--- src/rtl/pwm_ramp_ctrl.sv ---
// Sequences period/duty updates for pwmGen: new period only on a PWM period boundary, duty ramped in STEP_US steps.
// Latency: period update at next period_tick after handshake; ramp = ceil(|delta|/STEP_US)*HOLD_PERIODS periods.
// Backpressure: one target in flight, cfg_ready low outside IDLE. Soft-start stepping built only with PWM_CTRL_SOFTSTART_EN.
module pwm_ramp_ctrl #(
    parameter int CLK_PERIOD      = 10,
    parameter int DATA_WIDTH      = 16,
    parameter int STEP_US         = 1,
    parameter int HOLD_PERIODS    = 4,
    parameter int RESET_PERIOD_US = 100
) (
    input  logic                  clk,
    input  logic                  rst_n,
    input  logic                  enable,
    input  logic                  cfg_valid,
    output logic                  cfg_ready,
    input  logic [DATA_WIDTH-1:0] cfg_period,
    input  logic [DATA_WIDTH-1:0] cfg_duty,
    output logic [DATA_WIDTH-1:0] pwmPeriod,
    output logic [DATA_WIDTH-1:0] pwmDutyCycle,
    output logic                  period_tick,
    output logic                  busy,
    output logic                  done
);

    localparam int CLKS_PER_US = 1000 / CLK_PERIOD;
    localparam int PW = (CLKS_PER_US > 1) ? $clog2(CLKS_PER_US) : 1;
    localparam logic [PW-1:0] PRESC_MAX = PW'(CLKS_PER_US - 1);

    typedef enum logic [1:0] {ST_IDLE, ST_ALIGN, ST_RAMP} state_t;

    state_t                state_q, state_d;
    logic [PW-1:0]         presc_q, presc_d;
    logic [DATA_WIDTH-1:0] us_q, us_d;
    logic [DATA_WIDTH-1:0] per_q, per_d;
    logic [DATA_WIDTH-1:0] duty_q, duty_d;
    logic [DATA_WIDTH-1:0] tgt_per_q, tgt_per_d;
    logic [DATA_WIDTH-1:0] tgt_duty_q, tgt_duty_d;
    logic                  strobe, last_us, tick;

`ifdef PWM_CTRL_SOFTSTART_EN
    localparam int HW = (HOLD_PERIODS > 1) ? $clog2(HOLD_PERIODS) : 1;
    localparam logic [DATA_WIDTH-1:0] STEP = DATA_WIDTH'(STEP_US);

    logic [HW-1:0]         hold_q, hold_d;
    logic [DATA_WIDTH-1:0] diff, step_duty;
    logic                  up;

    // Saturating move toward target: never overshoots, never wraps.
    always_comb begin
        up        = tgt_duty_q > duty_q;
        diff      = up ? (tgt_duty_q - duty_q) : (duty_q - tgt_duty_q);
        step_duty = tgt_duty_q;
        if (diff > STEP) begin
            step_duty = up ? (duty_q + STEP) : (duty_q - STEP);
        end
    end
`endif

    // A zero period behaves as one microsecond so the timebase never stalls.
    assign strobe  = presc_q == PRESC_MAX;
    assign last_us = (per_q == '0) || (us_q == per_q - 1'b1);
    assign tick    = strobe && last_us;

    always_comb begin
        presc_d    = strobe ? '0 : presc_q + 1'b1;
        us_d       = us_q;
        if (strobe) begin
            us_d = last_us ? '0 : us_q + 1'b1;
        end
        state_d    = state_q;
        per_d      = per_q;
        duty_d     = duty_q;
        tgt_per_d  = tgt_per_q;
        tgt_duty_d = tgt_duty_q;
`ifdef PWM_CTRL_SOFTSTART_EN
        hold_d     = hold_q;
`endif
        if (!enable) begin
            state_d = ST_IDLE;
            duty_d  = '0;
        end else begin
            case (state_q)
                ST_IDLE: begin
                    if (cfg_valid) begin
                        tgt_per_d  = cfg_period;
                        tgt_duty_d = (cfg_duty > cfg_period) ? cfg_period : cfg_duty;
                        state_d    = ST_ALIGN;
                    end
                end
                ST_ALIGN: begin
                    if (tick) begin
                        per_d   = tgt_per_q;
                        us_d    = '0;
                        presc_d = '0;
`ifdef PWM_CTRL_SOFTSTART_EN
                        hold_d  = '0;
                        duty_d  = (duty_q > tgt_per_q) ? tgt_per_q : duty_q;
`else
                        duty_d  = tgt_duty_q;
`endif
                        state_d = ST_RAMP;
                    end
                end
                ST_RAMP: begin
                    if (duty_q == tgt_duty_q) begin
                        state_d = ST_IDLE;
                    end
`ifdef PWM_CTRL_SOFTSTART_EN
                    else if (tick) begin
                        if (hold_q == HW'(HOLD_PERIODS - 1)) begin
                            hold_d = '0;
                            duty_d = step_duty;
                        end else begin
                            hold_d = hold_q + 1'b1;
                        end
                    end
`endif
                end
                default: state_d = ST_IDLE;
            endcase
        end
    end

    always_ff @(posedge clk) begin
        if (!rst_n) begin
            state_q    <= ST_IDLE;
            presc_q    <= '0;
            us_q       <= '0;
            per_q      <= DATA_WIDTH'(RESET_PERIOD_US);
            duty_q     <= '0;
            tgt_per_q  <= '0;
            tgt_duty_q <= '0;
`ifdef PWM_CTRL_SOFTSTART_EN
            hold_q     <= '0;
`endif
        end else begin
            state_q    <= state_d;
            presc_q    <= presc_d;
            us_q       <= us_d;
            per_q      <= per_d;
            duty_q     <= duty_d;
            tgt_per_q  <= tgt_per_d;
            tgt_duty_q <= tgt_duty_d;
`ifdef PWM_CTRL_SOFTSTART_EN
            hold_q     <= hold_d;
`endif
        end
    end

    assign pwmPeriod    = per_q;
    assign pwmDutyCycle = duty_q;
    assign period_tick  = rst_n && tick;
    assign busy         = state_q != ST_IDLE;
    assign cfg_ready    = rst_n && enable && (state_q == ST_IDLE);
    assign done         = rst_n && enable && (state_q == ST_RAMP) && (duty_q == tgt_duty_q);

endmodule

--- config.mk ---
export PLATFORM = ihp-sg13g2
export DESIGN_NAME = pwm_ramp_ctrl
export DESIGN_NICKNAME = d
export VERILOG_FILES = /design/src/rtl/pwm_ramp_ctrl.sv
export SDC_FILE = /design/constraint.sdc
export NUM_CORES = 1
export LEC_CHECK = 0
export BUFFER_PORTS_ARGS = -buffer_cell sg13g2_buf_2
export CORE_AREA = 24 24 162 178
export DETAILED_ROUTE_END_ITERATION = 10
export DIE_AREA = 0 0 186 202
export PLACE_DENSITY = 0.83
export SLEW_MARGIN = 20
export SYNTH_ARGS = -nofsm -noshare
export SYNTH_HDL_FRONTEND = slang
export SYNTH_SLANG_ARGS = --single-unit
export TNS_END_PERCENT = 50
--- constraint.sdc ---
create_clock -name clk -period 1.7 [get_ports clk]
set_input_delay 0.425 -clock clk [delete_from_list [all_inputs] [get_ports clk]]
set_output_delay 0.425 -clock clk [all_outputs]
set_load 0.1 [all_outputs]
==> flow_summary.yaml, run 1 <==
detailed_routing:
  wl_per_cell_um: 22.69
  wl_metal3_um: 8645
  drt-metal2-wl_um: 11820
  drtPass1Iterations: 4
  drtIter0Drc: 269
  via_per_inst: 5.542
  via_count: 5226
  ant_nets: 0
  drc: 0
  routed-wl-metal4_um: 926
  routed_wl_um: 21400
timing:
  max_slew_margin_pct: 90.77
  setup_violations: 51
  fin_crit_sh_pct: 125.8
  tightest_slew_ps: 231.3
  setup_tns_ps: -8909
  period_needed_ps: 2139
  fmax_ghz: 0.4675
  maxSlewViolCount: 0
  finClkSkew_ps: 10.75
  drv_fanout: 1
  hold_ws_ps: 298.3
  hold_viol: 0
  fin_ws_ps: -439.2
  rsz0062_at_grt: "true"
status:
  violations: "max-fanout violations, negative setup slack"
  outcome: "finished with violations"
grt:
  grt_pass1_wl_um: 34320
  grt_pass1_vias: 5318
  antenna_found_initial: 0
  grt_max_degree: 17
  gr-total-overflow: 0
  grt_usage_pct: 7.843
cts:
  cts_tree: "built"
  htreeDepth: 4
  cts-root-buf: "buf_8"
  clk_latency_ps: 300
  cts_hold_buf: 0
  cts_max_path_buffers: 2
  clkTransAtPathRegs_ps: 30
  cts_num_sinks: 89
  numCtsBuffers: 17
synthesis:
  syn-instance-count: 662
  synth-seq-cells: 89
  yosysSeqAreaShare_pct: 42.68
  synth_flop_cell: "dfrbpq_1"
  syn_avg_cell_area_sq_um: 15.43
  yosysWarnings: 1
  synth_cell_type_count: 31
  syn_area_sq_um: 10220
pwr:
  leakage_nw: 555.4
  ir_worst_vdd_mv: 15.19
  power_density_nw_per_um2: 407.7
  p_total_mw: 5.449
die:
  taps: 0
  ios: 72
  chipHeight_um: 202
  die_area_sq_um: 37570
  start_util_pct: 49.04
  fp.dieW_um: 186
  rows: 40
  core_area_sq_um: 20830
place:
  dpl_cell_area_sq_um: 12240
  placedCellCount: 886
  port_buffers: 71
  dp_slack_ps: -121.1
  gp_congestion: 0.5925
  dp_hpwl_um: 16160
worst_setup_path:
  critPathCaptureType: "primary output"
  max_stage_delay_ps: 210
  r2r_cells: 12
  criticalPathCategory: "reg2out"
  path_cells: "nor4_2, nand3_1, buf_1, or4_1, a221oi_1, nor4_2, nand3_1, a21oi_2, buf_16"
  critPathRequiredTime_ps: 1270
  cp_max_fo: 4
  reg2reg_slack_ps: -210
  critPathArrivalTime_ps: 1710
  rr_endpoint: "pwmPeriod[7]"
  r2r_start: "pwmPeriod[3]"
  cp-start-kind: "register"
  cp_slowest_cell: "nor4_2"
  cp-startpoint: "pwmPeriod[3]"
final_layout:
  final_area_sq_um: 13370
  n_antenna_cell: 0
  drive_above_1_share_pct: 17.50
  final_cells: 943
  nets: 966
  final_util_pct: 64.17
  layout_commonest_cell: "buf_1"
  final_cell_mix: "buf_1, tiehi, buf_2"
  area_delta_synth_final_pct: 30.85
min_path:
  min_to: "tgt_per_q[11]"
  min-delay-start: "tgt_per_q[11]"
  hold_depth: 2
  hp-class: "reg2reg"
job:
  max-cap-violations: 0
[routing by layer]
layer	GRT usage [%]	share of wire, %
Metal2	20.60	55
Metal3	11.44	40
Metal4	0.2442	4.3
Metal5	0	0.028
[logic make-up after synthesis]
kind of cell	synth area share (%)
muxes	6.394
xor gates and xnor gates	7.957
and+or+nand+nor	30.71
AOI/OAI and AO/OA	6.855
buffers and inverters	5.329
DFF	42.68
other	0.07105
[power by group]
part	total (mW)	internal, mW	switching, mW
sequential	2.92	2.89	0.0231
combinational	0.387	0.169	0.218
clock	2.14	1.47	0.671
[layout make-up]
| type | instances | area (sq um) |
|---|---|---|
| repair buffers | 211 | 1967 |
| flip-flops and latches | 89 | 4427 |
| clock inverters | 7 | 38.10 |
| inverters | 17 | 92.53 |
| fillers | 1044 | 7463 |
| tie cells | 89 | 645.9 |
| multi-input cells | 505 | 5389 |
| clock buffers | 25 | 807.4 |
[cells in the mapped netlist, types with 14 or more instances]
master,count,area (sq um)
and2_1,78,707.6
a21oi_1,37,335.7
nand2b_1,44,399.2
and3_1,19,241.3
o21ai_1,27,244.9
nand2_1,53,384.7
dfrbpq_1,89,4360
xor2_1,31,450.0
buf_1,40,290.3
nor2b_1,17,154.2
inv_1,17,92.53
nor4_1,14,152.4
mux2_1,36,653.2
nand3_1,17,154.2
xnor2_1,25,362.9
nor3_1,28,254.0
nand4_1,16,174.2
nor2_1,36,261.3
[critical path: cells and delay by family, from the launching register on]
family          cells  cell delay [ps]
flops               1              190
simple gates        5              700
buf+inv             2              230
compound gates      2              300
[registers in the layout, indices dropped and copies added, names as in the netlist]
signal and cells:
state_q 2, tgt_duty_q 16, us_q 16, tgt_per_q 16, presc_q 7, pwmDutyCycle 16, pwmPeriod 16
[timing repair]
| action | in CTS | in global routing |
|---|---|---|
| setup endpoints to repair | 45 | 52 |
| setup buffers | 26 | 5 |
| pin swaps | 12 | 8 |
| gates resized for setup | 19 | 4 |
[worst max path at each step]
stage	endpoint	slack [ps]	depth (start not counted)
final	period_tick	-440	9
after global routing	period_tick	-590	9
after CTS	period_tick	-420	9
after detailed placement	pwmDutyCycle[15]	-120	10
after global placement	tgt_duty_q[6]	-80	10
after floorplan	period_tick	-250	8
(Power assumes the default switching activity.)
==> run 2: changes to the inputs <==
--- a/config.mk
+++ b/config.mk
@@ -9,7 +9,7 @@
 export CORE_AREA = 24 24 162 178
 export DETAILED_ROUTE_END_ITERATION = 10
 export DIE_AREA = 0 0 186 202
-export PLACE_DENSITY = 0.83
+export PLACE_DENSITY = 0.8
 export SLEW_MARGIN = 20
 export SYNTH_ARGS = -nofsm -noshare
 export SYNTH_HDL_FRONTEND = slang
==> constraint.sdc (replaced) <==
create_clock -name clk -period 2.42 [get_ports clk]
set_input_delay 0.605 -clock clk [delete_from_list [all_inputs] [get_ports clk]]
set_output_delay 0.605 -clock clk [all_outputs]
set_load 0.1 [all_outputs]
==> flow_summary.yaml, run 2 (synthesis gave the netlist of run 1 again) <==
worst_setup_path:
  critPathRequiredTime_ps: 1810
  criticalPathCategory: "reg2out"
  critPathCaptureType: "primary output"
  r2r_start: "pwmPeriod[7]"
  reg2reg_slack_ps: 300
  cp-startpoint: "pwmPeriod[7]"
  cp-start-kind: "register"
  cp-endpoint: "period_tick"
  r2r_cells: 9
  rr_endpoint: "us_q[2]"
  cp_max_fo: 7
  critPathArrivalTime_ps: 1740
place:
  dp_hpwl_um: 15120
  dpl_cell_area_sq_um: 11410
  gp_congestion: 0.5008
  dp_slack_ps: 178.3
  port_buffers: 71
final_layout:
  drive_above_1_share_pct: 11.65
  fillers: 1116
  final_util_pct: 58.98
  final_cell_mix: "tiehi, dfrbpq_1, and2_1"
  final_area_sq_um: 12290
  area_delta_synth_final_pct: 20.27
  n_antenna_cell: 0
  layout_commonest_cell: "tiehi"
  nets: 881
pwr:
  leakage_nw: 601.4
  power_density_nw_per_um2: 302.9
  ir_worst_vdd_mv: 7.187
timing:
  finClkSkew_ps: 12.25
  maxSlewViolCount: 0
  rsz0062_at_grt: "true"
  setup_tns_ps: 0
  fin_crit_sh_pct: 96.92
  hold_viol: 0
  setup_violations: 0
  tightest_slew_ps: 425.1
  drv_fanout: 1
  fin_ws_ps: 74.48
  fmax_ghz: 0.4263
  hold_ws_ps: 299.7
  period_needed_ps: 2346
  max_slew_margin_pct: 83.05
cts:
  cts-root-buf: "buf_8"
  clk_latency_ps: 300
  cts_num_sinks: 89
  htreeDepth: 4
  cts_hold_buf: 0
  clkTransAtPathRegs_ps: 30
  cts_max_path_buffers: 2
  numCtsBuffers: 17
  cts_tree: "built"
min_path:
  hp-class: "reg2reg"
  hold_depth: 1
die:
  chipHeight_um: 202
  ios: 72
  fp.dieW_um: 186
  rows: 40
  start_util_pct: 49.04
  die_area_sq_um: 37570
  core_area_sq_um: 20830
  taps: 0
detailed_routing:
  routed_wl_um: 19160
  ant_nets: 0
  drtPass1Iterations: 4
  via_per_inst: 5.559
  wl_per_cell_um: 22.54
  drtIter0Drc: 217
  via_count: 4725
  drc: 0
grt:
  antenna_found_initial: 0
  grt_pass1_wl_um: 29810
  grt_max_degree: 17
  grt_pass1_vias: 4769
  gr-total-overflow: 0
  grt_usage_pct: 6.922
status:
  outcome: "finished with violations"
  violations: "max-fanout violations"
job:
  max-cap-violations: 0
## run 2: cell types whose count changed in the layout (fill, tap and decap cells not counted)
cell and delta:
buf_16 -2, nor4_2 -5, buf_2 -10, nor2b_1 +1, buf_1 -67, buf_8 -10, nor2b_2 -1, nor4_1 +5
dfrbpq_2 -34, buf_4 -4, dfrbpq_1 +34
## run 2: power breakdown
part,total (mW),internal [mW],switching (mW)
registers,2.05,2.03,0.0200
logic,0.219,0.0860,0.133
clock network,1.45,0.997,0.456
## run 2: worst max-delay path, cell delays in order (launching register included)
cell and delay (ps):
dfrbpq_1 240, nor4_2 200, nand3_1 170, or4_1 250
a221oi_1 250, nor4_2 80, nand3_1 60, a21oi_2 80
buf_8 120
## run 2: timing repair
item,4_1_cts,5_1_grt
pin swaps,3,6
setup buffers,5,2
resized for setup,1,6
setup endpoints to repair,1,1
## run 2: cell type report
type	instances	area (sq um)	area share (%)
timing repair buffer	126	1063	8.655
inverter	17	92.53	0.7532
tie	89	645.9	5.258
clock buffer	17	749.3	6.100
sequential	89	4365	35.53
multi-input combinational	505	5331	43.39
clock inverter	7	38.10	0.3101
## run 2: metrics by stage
stage	total power, mW	cells
after floorplan	2.208	750
after global placement	2.277	819
after detailed placement	2.280	819
after CTS	3.744	848
after global routing	3.835	850
final	3.721	850
## run 2: worst min-delay path by stage
stage,start,to,slack [ps]
floorplan,presc_q[0],presc_q[0],270
global placement,tgt_per_q[13],tgt_per_q[13],290
detailed placement,tgt_per_q[14],tgt_per_q[14],290
CTS,tgt_per_q[14],tgt_per_q[14],300
global route,tgt_per_q[13],tgt_per_q[13],320
finish,presc_q[0],presc_q[0],300
## run 2: layer usage
metal	vias up	track usage (%)	routed length, um	part of all wire, %
Metal3	86	10.53	8035	42
Metal5	-	0	0	0
Metal2	2059	17.85	10530	55
Metal4	0	0	589	3.1
Metal1	2580	-	-	-
==> run 3: changes to the inputs <==
--- a/config.mk
+++ b/config.mk
@@ -7,6 +7,7 @@
 export LEC_CHECK = 0
 export BUFFER_PORTS_ARGS = -buffer_cell sg13g2_buf_2
 export CORE_AREA = 24 24 162 178
+export CTS_BUF_LIST = sg13g2_buf_8
 export DETAILED_ROUTE_END_ITERATION = 10
 export DIE_AREA = 0 0 186 202
 export PLACE_DENSITY = 0.8
==> flow_summary.yaml, run 3 (synthesis gave the netlist of run 1 again) <==
die:
  taps: 0
  core_area_sq_um: 20830
  die_area_sq_um: 37570
  rows: 40
  fp.dieW_um: 186
  ios: 72
  start_util_pct: 49.04
  chipHeight_um: 202
final_layout:
  regArea_sq_um: 4364
  multi_input_area_sq_um: 5331
  final_util_pct: 57.44
  final_cells: 854
  n_antenna_cell: 0
  layout_commonest_cell: "tiehi"
  final_area_sq_um: 11960
  fillers: 1150
  nets: 885
  drive_above_1_share_pct: 11.48
  area_delta_synth_final_pct: 17.12
  final_cell_mix: "tiehi, dfrbpq_1, and2_1"
min_path:
  min-delay-start: "presc_q[0]"
  hold_depth: 1
  hp-class: "reg2reg"
  min_to: "presc_q[0]"
timing:
  setup_tns_ps: 0
  period_needed_ps: 2281
  fin_ws_ps: 139.4
  maxSlewViolCount: 0
  finClkSkew_ps: 5.863
  drv_fanout: 1
  fmax_ghz: 0.4385
  fin_crit_sh_pct: 94.24
  hold_viol: 0
  max_slew_margin_pct: 82.92
  tightest_slew_ps: 428.2
  hold_ws_ps: 299.5
  setup_violations: 0
place:
  port_buffers: 71
  placedCellCount: 819
  dp_slack_ps: 178.3
  dp_hpwl_um: 15120
  gp_congestion: 0.5008
  dpl_cell_area_sq_um: 11410
pwr:
  ir_worst_vdd_mv: 5.394
  combinationalPowerShare_pct: 6.9
  seqPwrFrac_pct: 64.7
  switching_share_pct: 16.73
  leakage_nw: 609.7
  p_total_mw: 3.162
  power_density_nw_per_um2: 264.3
  p_clk_share_pct: 28.3
  intPower_mw: 2.633
  power_switching_uw: 529.1
detailed_routing:
  routed_wl_um: 19220
  ant_nets: 0
  drtPass1Iterations: 4
  drtIter0Drc: 220
  via_count: 4802
  drc: 0
  wl_per_cell_um: 22.50
  via_per_inst: 5.623
worst_setup_path:
  rr_endpoint: "us_q[2]"
  r2r_start: "pwmPeriod[0]"
  cp-start-kind: "register"
  reg2reg_slack_ps: 250
  cp_max_fo: 7
  criticalPathCategory: "reg2out"
  critPathArrivalTime_ps: 1680
  r2r_cells: 13
  critPathRequiredTime_ps: 1810
  critPathCaptureType: "primary output"
job:
  max-cap-violations: 0
grt:
  grt_pass1_vias: 4764
  grt_pass1_wl_um: 29750
  grt_max_degree: 17
  grt_usage_pct: 6.876
  gr-total-overflow: 0
  antenna_found_initial: 0
cts:
  numCtsBuffers: 17
  htreeDepth: 4
  cts_max_path_buffers: 2
  clkTransAtPathRegs_ps: 30
  cts_tree: "built"
  clk_latency_ps: 230
  cts-root-buf: "buf_8"
  cts_hold_buf: 0
  cts_num_sinks: 89
status:
  violations: "max-fanout violations"
  outcome: "finished with violations"
[run 3: cell types whose count changed in the layout (fill, tap and decap cells not counted), sizes merged]
cell  previous run  this run
buf            143       147
[run 3: critical path: stages, from the launching register on]
cell      delay, ps
dfrbpq_2        210
nor4_2          230
nand3_1         160
buf_1           100
buf_2            80
o21ai_1         100
nand4_1         180
nor2b_1         110
nand3_1          60
a21oi_2          80
buf_8           120
[run 3: layer usage]
| layer | wire [um] | GRT usage [%] | share of wire (%) |
|---|---|---|---|
| Metal2 | 10550 | 17.47 | 55 |
| Metal3 | 8176 | 10.67 | 43 |
| Metal4 | 493 | 0 | 2.6 |
| Metal5 | 0 | 0 | 0 |
[run 3: repair_timing]
action / CTS / global route
pin swaps: 3 / 6
cloned: 0 / 0
setup endpoints to repair: 1 / 1
setup buffers: 3 / 8
gates resized for setup: 0 / 6
[run 3: worst max path at each step]
stage	start	end	slack, ps	cells past startpoint
floorplan	pwmPeriod[6]	period_tick	-180	9
CTS	pwmPeriod[3]	period_tick	20	9
global route	pwmPeriod[0]	period_tick	-20	9
global placement	pwmPeriod[0]	period_tick	250	8
detailed placement	pwmPeriod[0]	period_tick	180	8
finish	pwmPeriod[0]	period_tick	140	10
[run 3: power by group through the flow]
stage / clock network, mW / logic, mW / registers [mW]
finish: 0.896 / 0.219 / 2.05
global route: 0.973 / 0.244 / 2.05
CTS: 0.913 / 0.215 / 2.05
detailed placement: 0 / 0.213 / 2.07
global placement: 0 / 0.211 / 2.07
floorplan: 0 / 0.150 / 2.06
[run 3: cell type report]
type                            instances  share of cell area, %
Multi-Input combinational cell        505                  44.56
Sequential cell                        89                  36.47
Timing Repair Buffer                  130                  9.129
Tie cell                               89                  5.399
Clock buffer                           17                  3.352
Inverter                               17                 0.7734
Clock inverter                          7                 0.3185
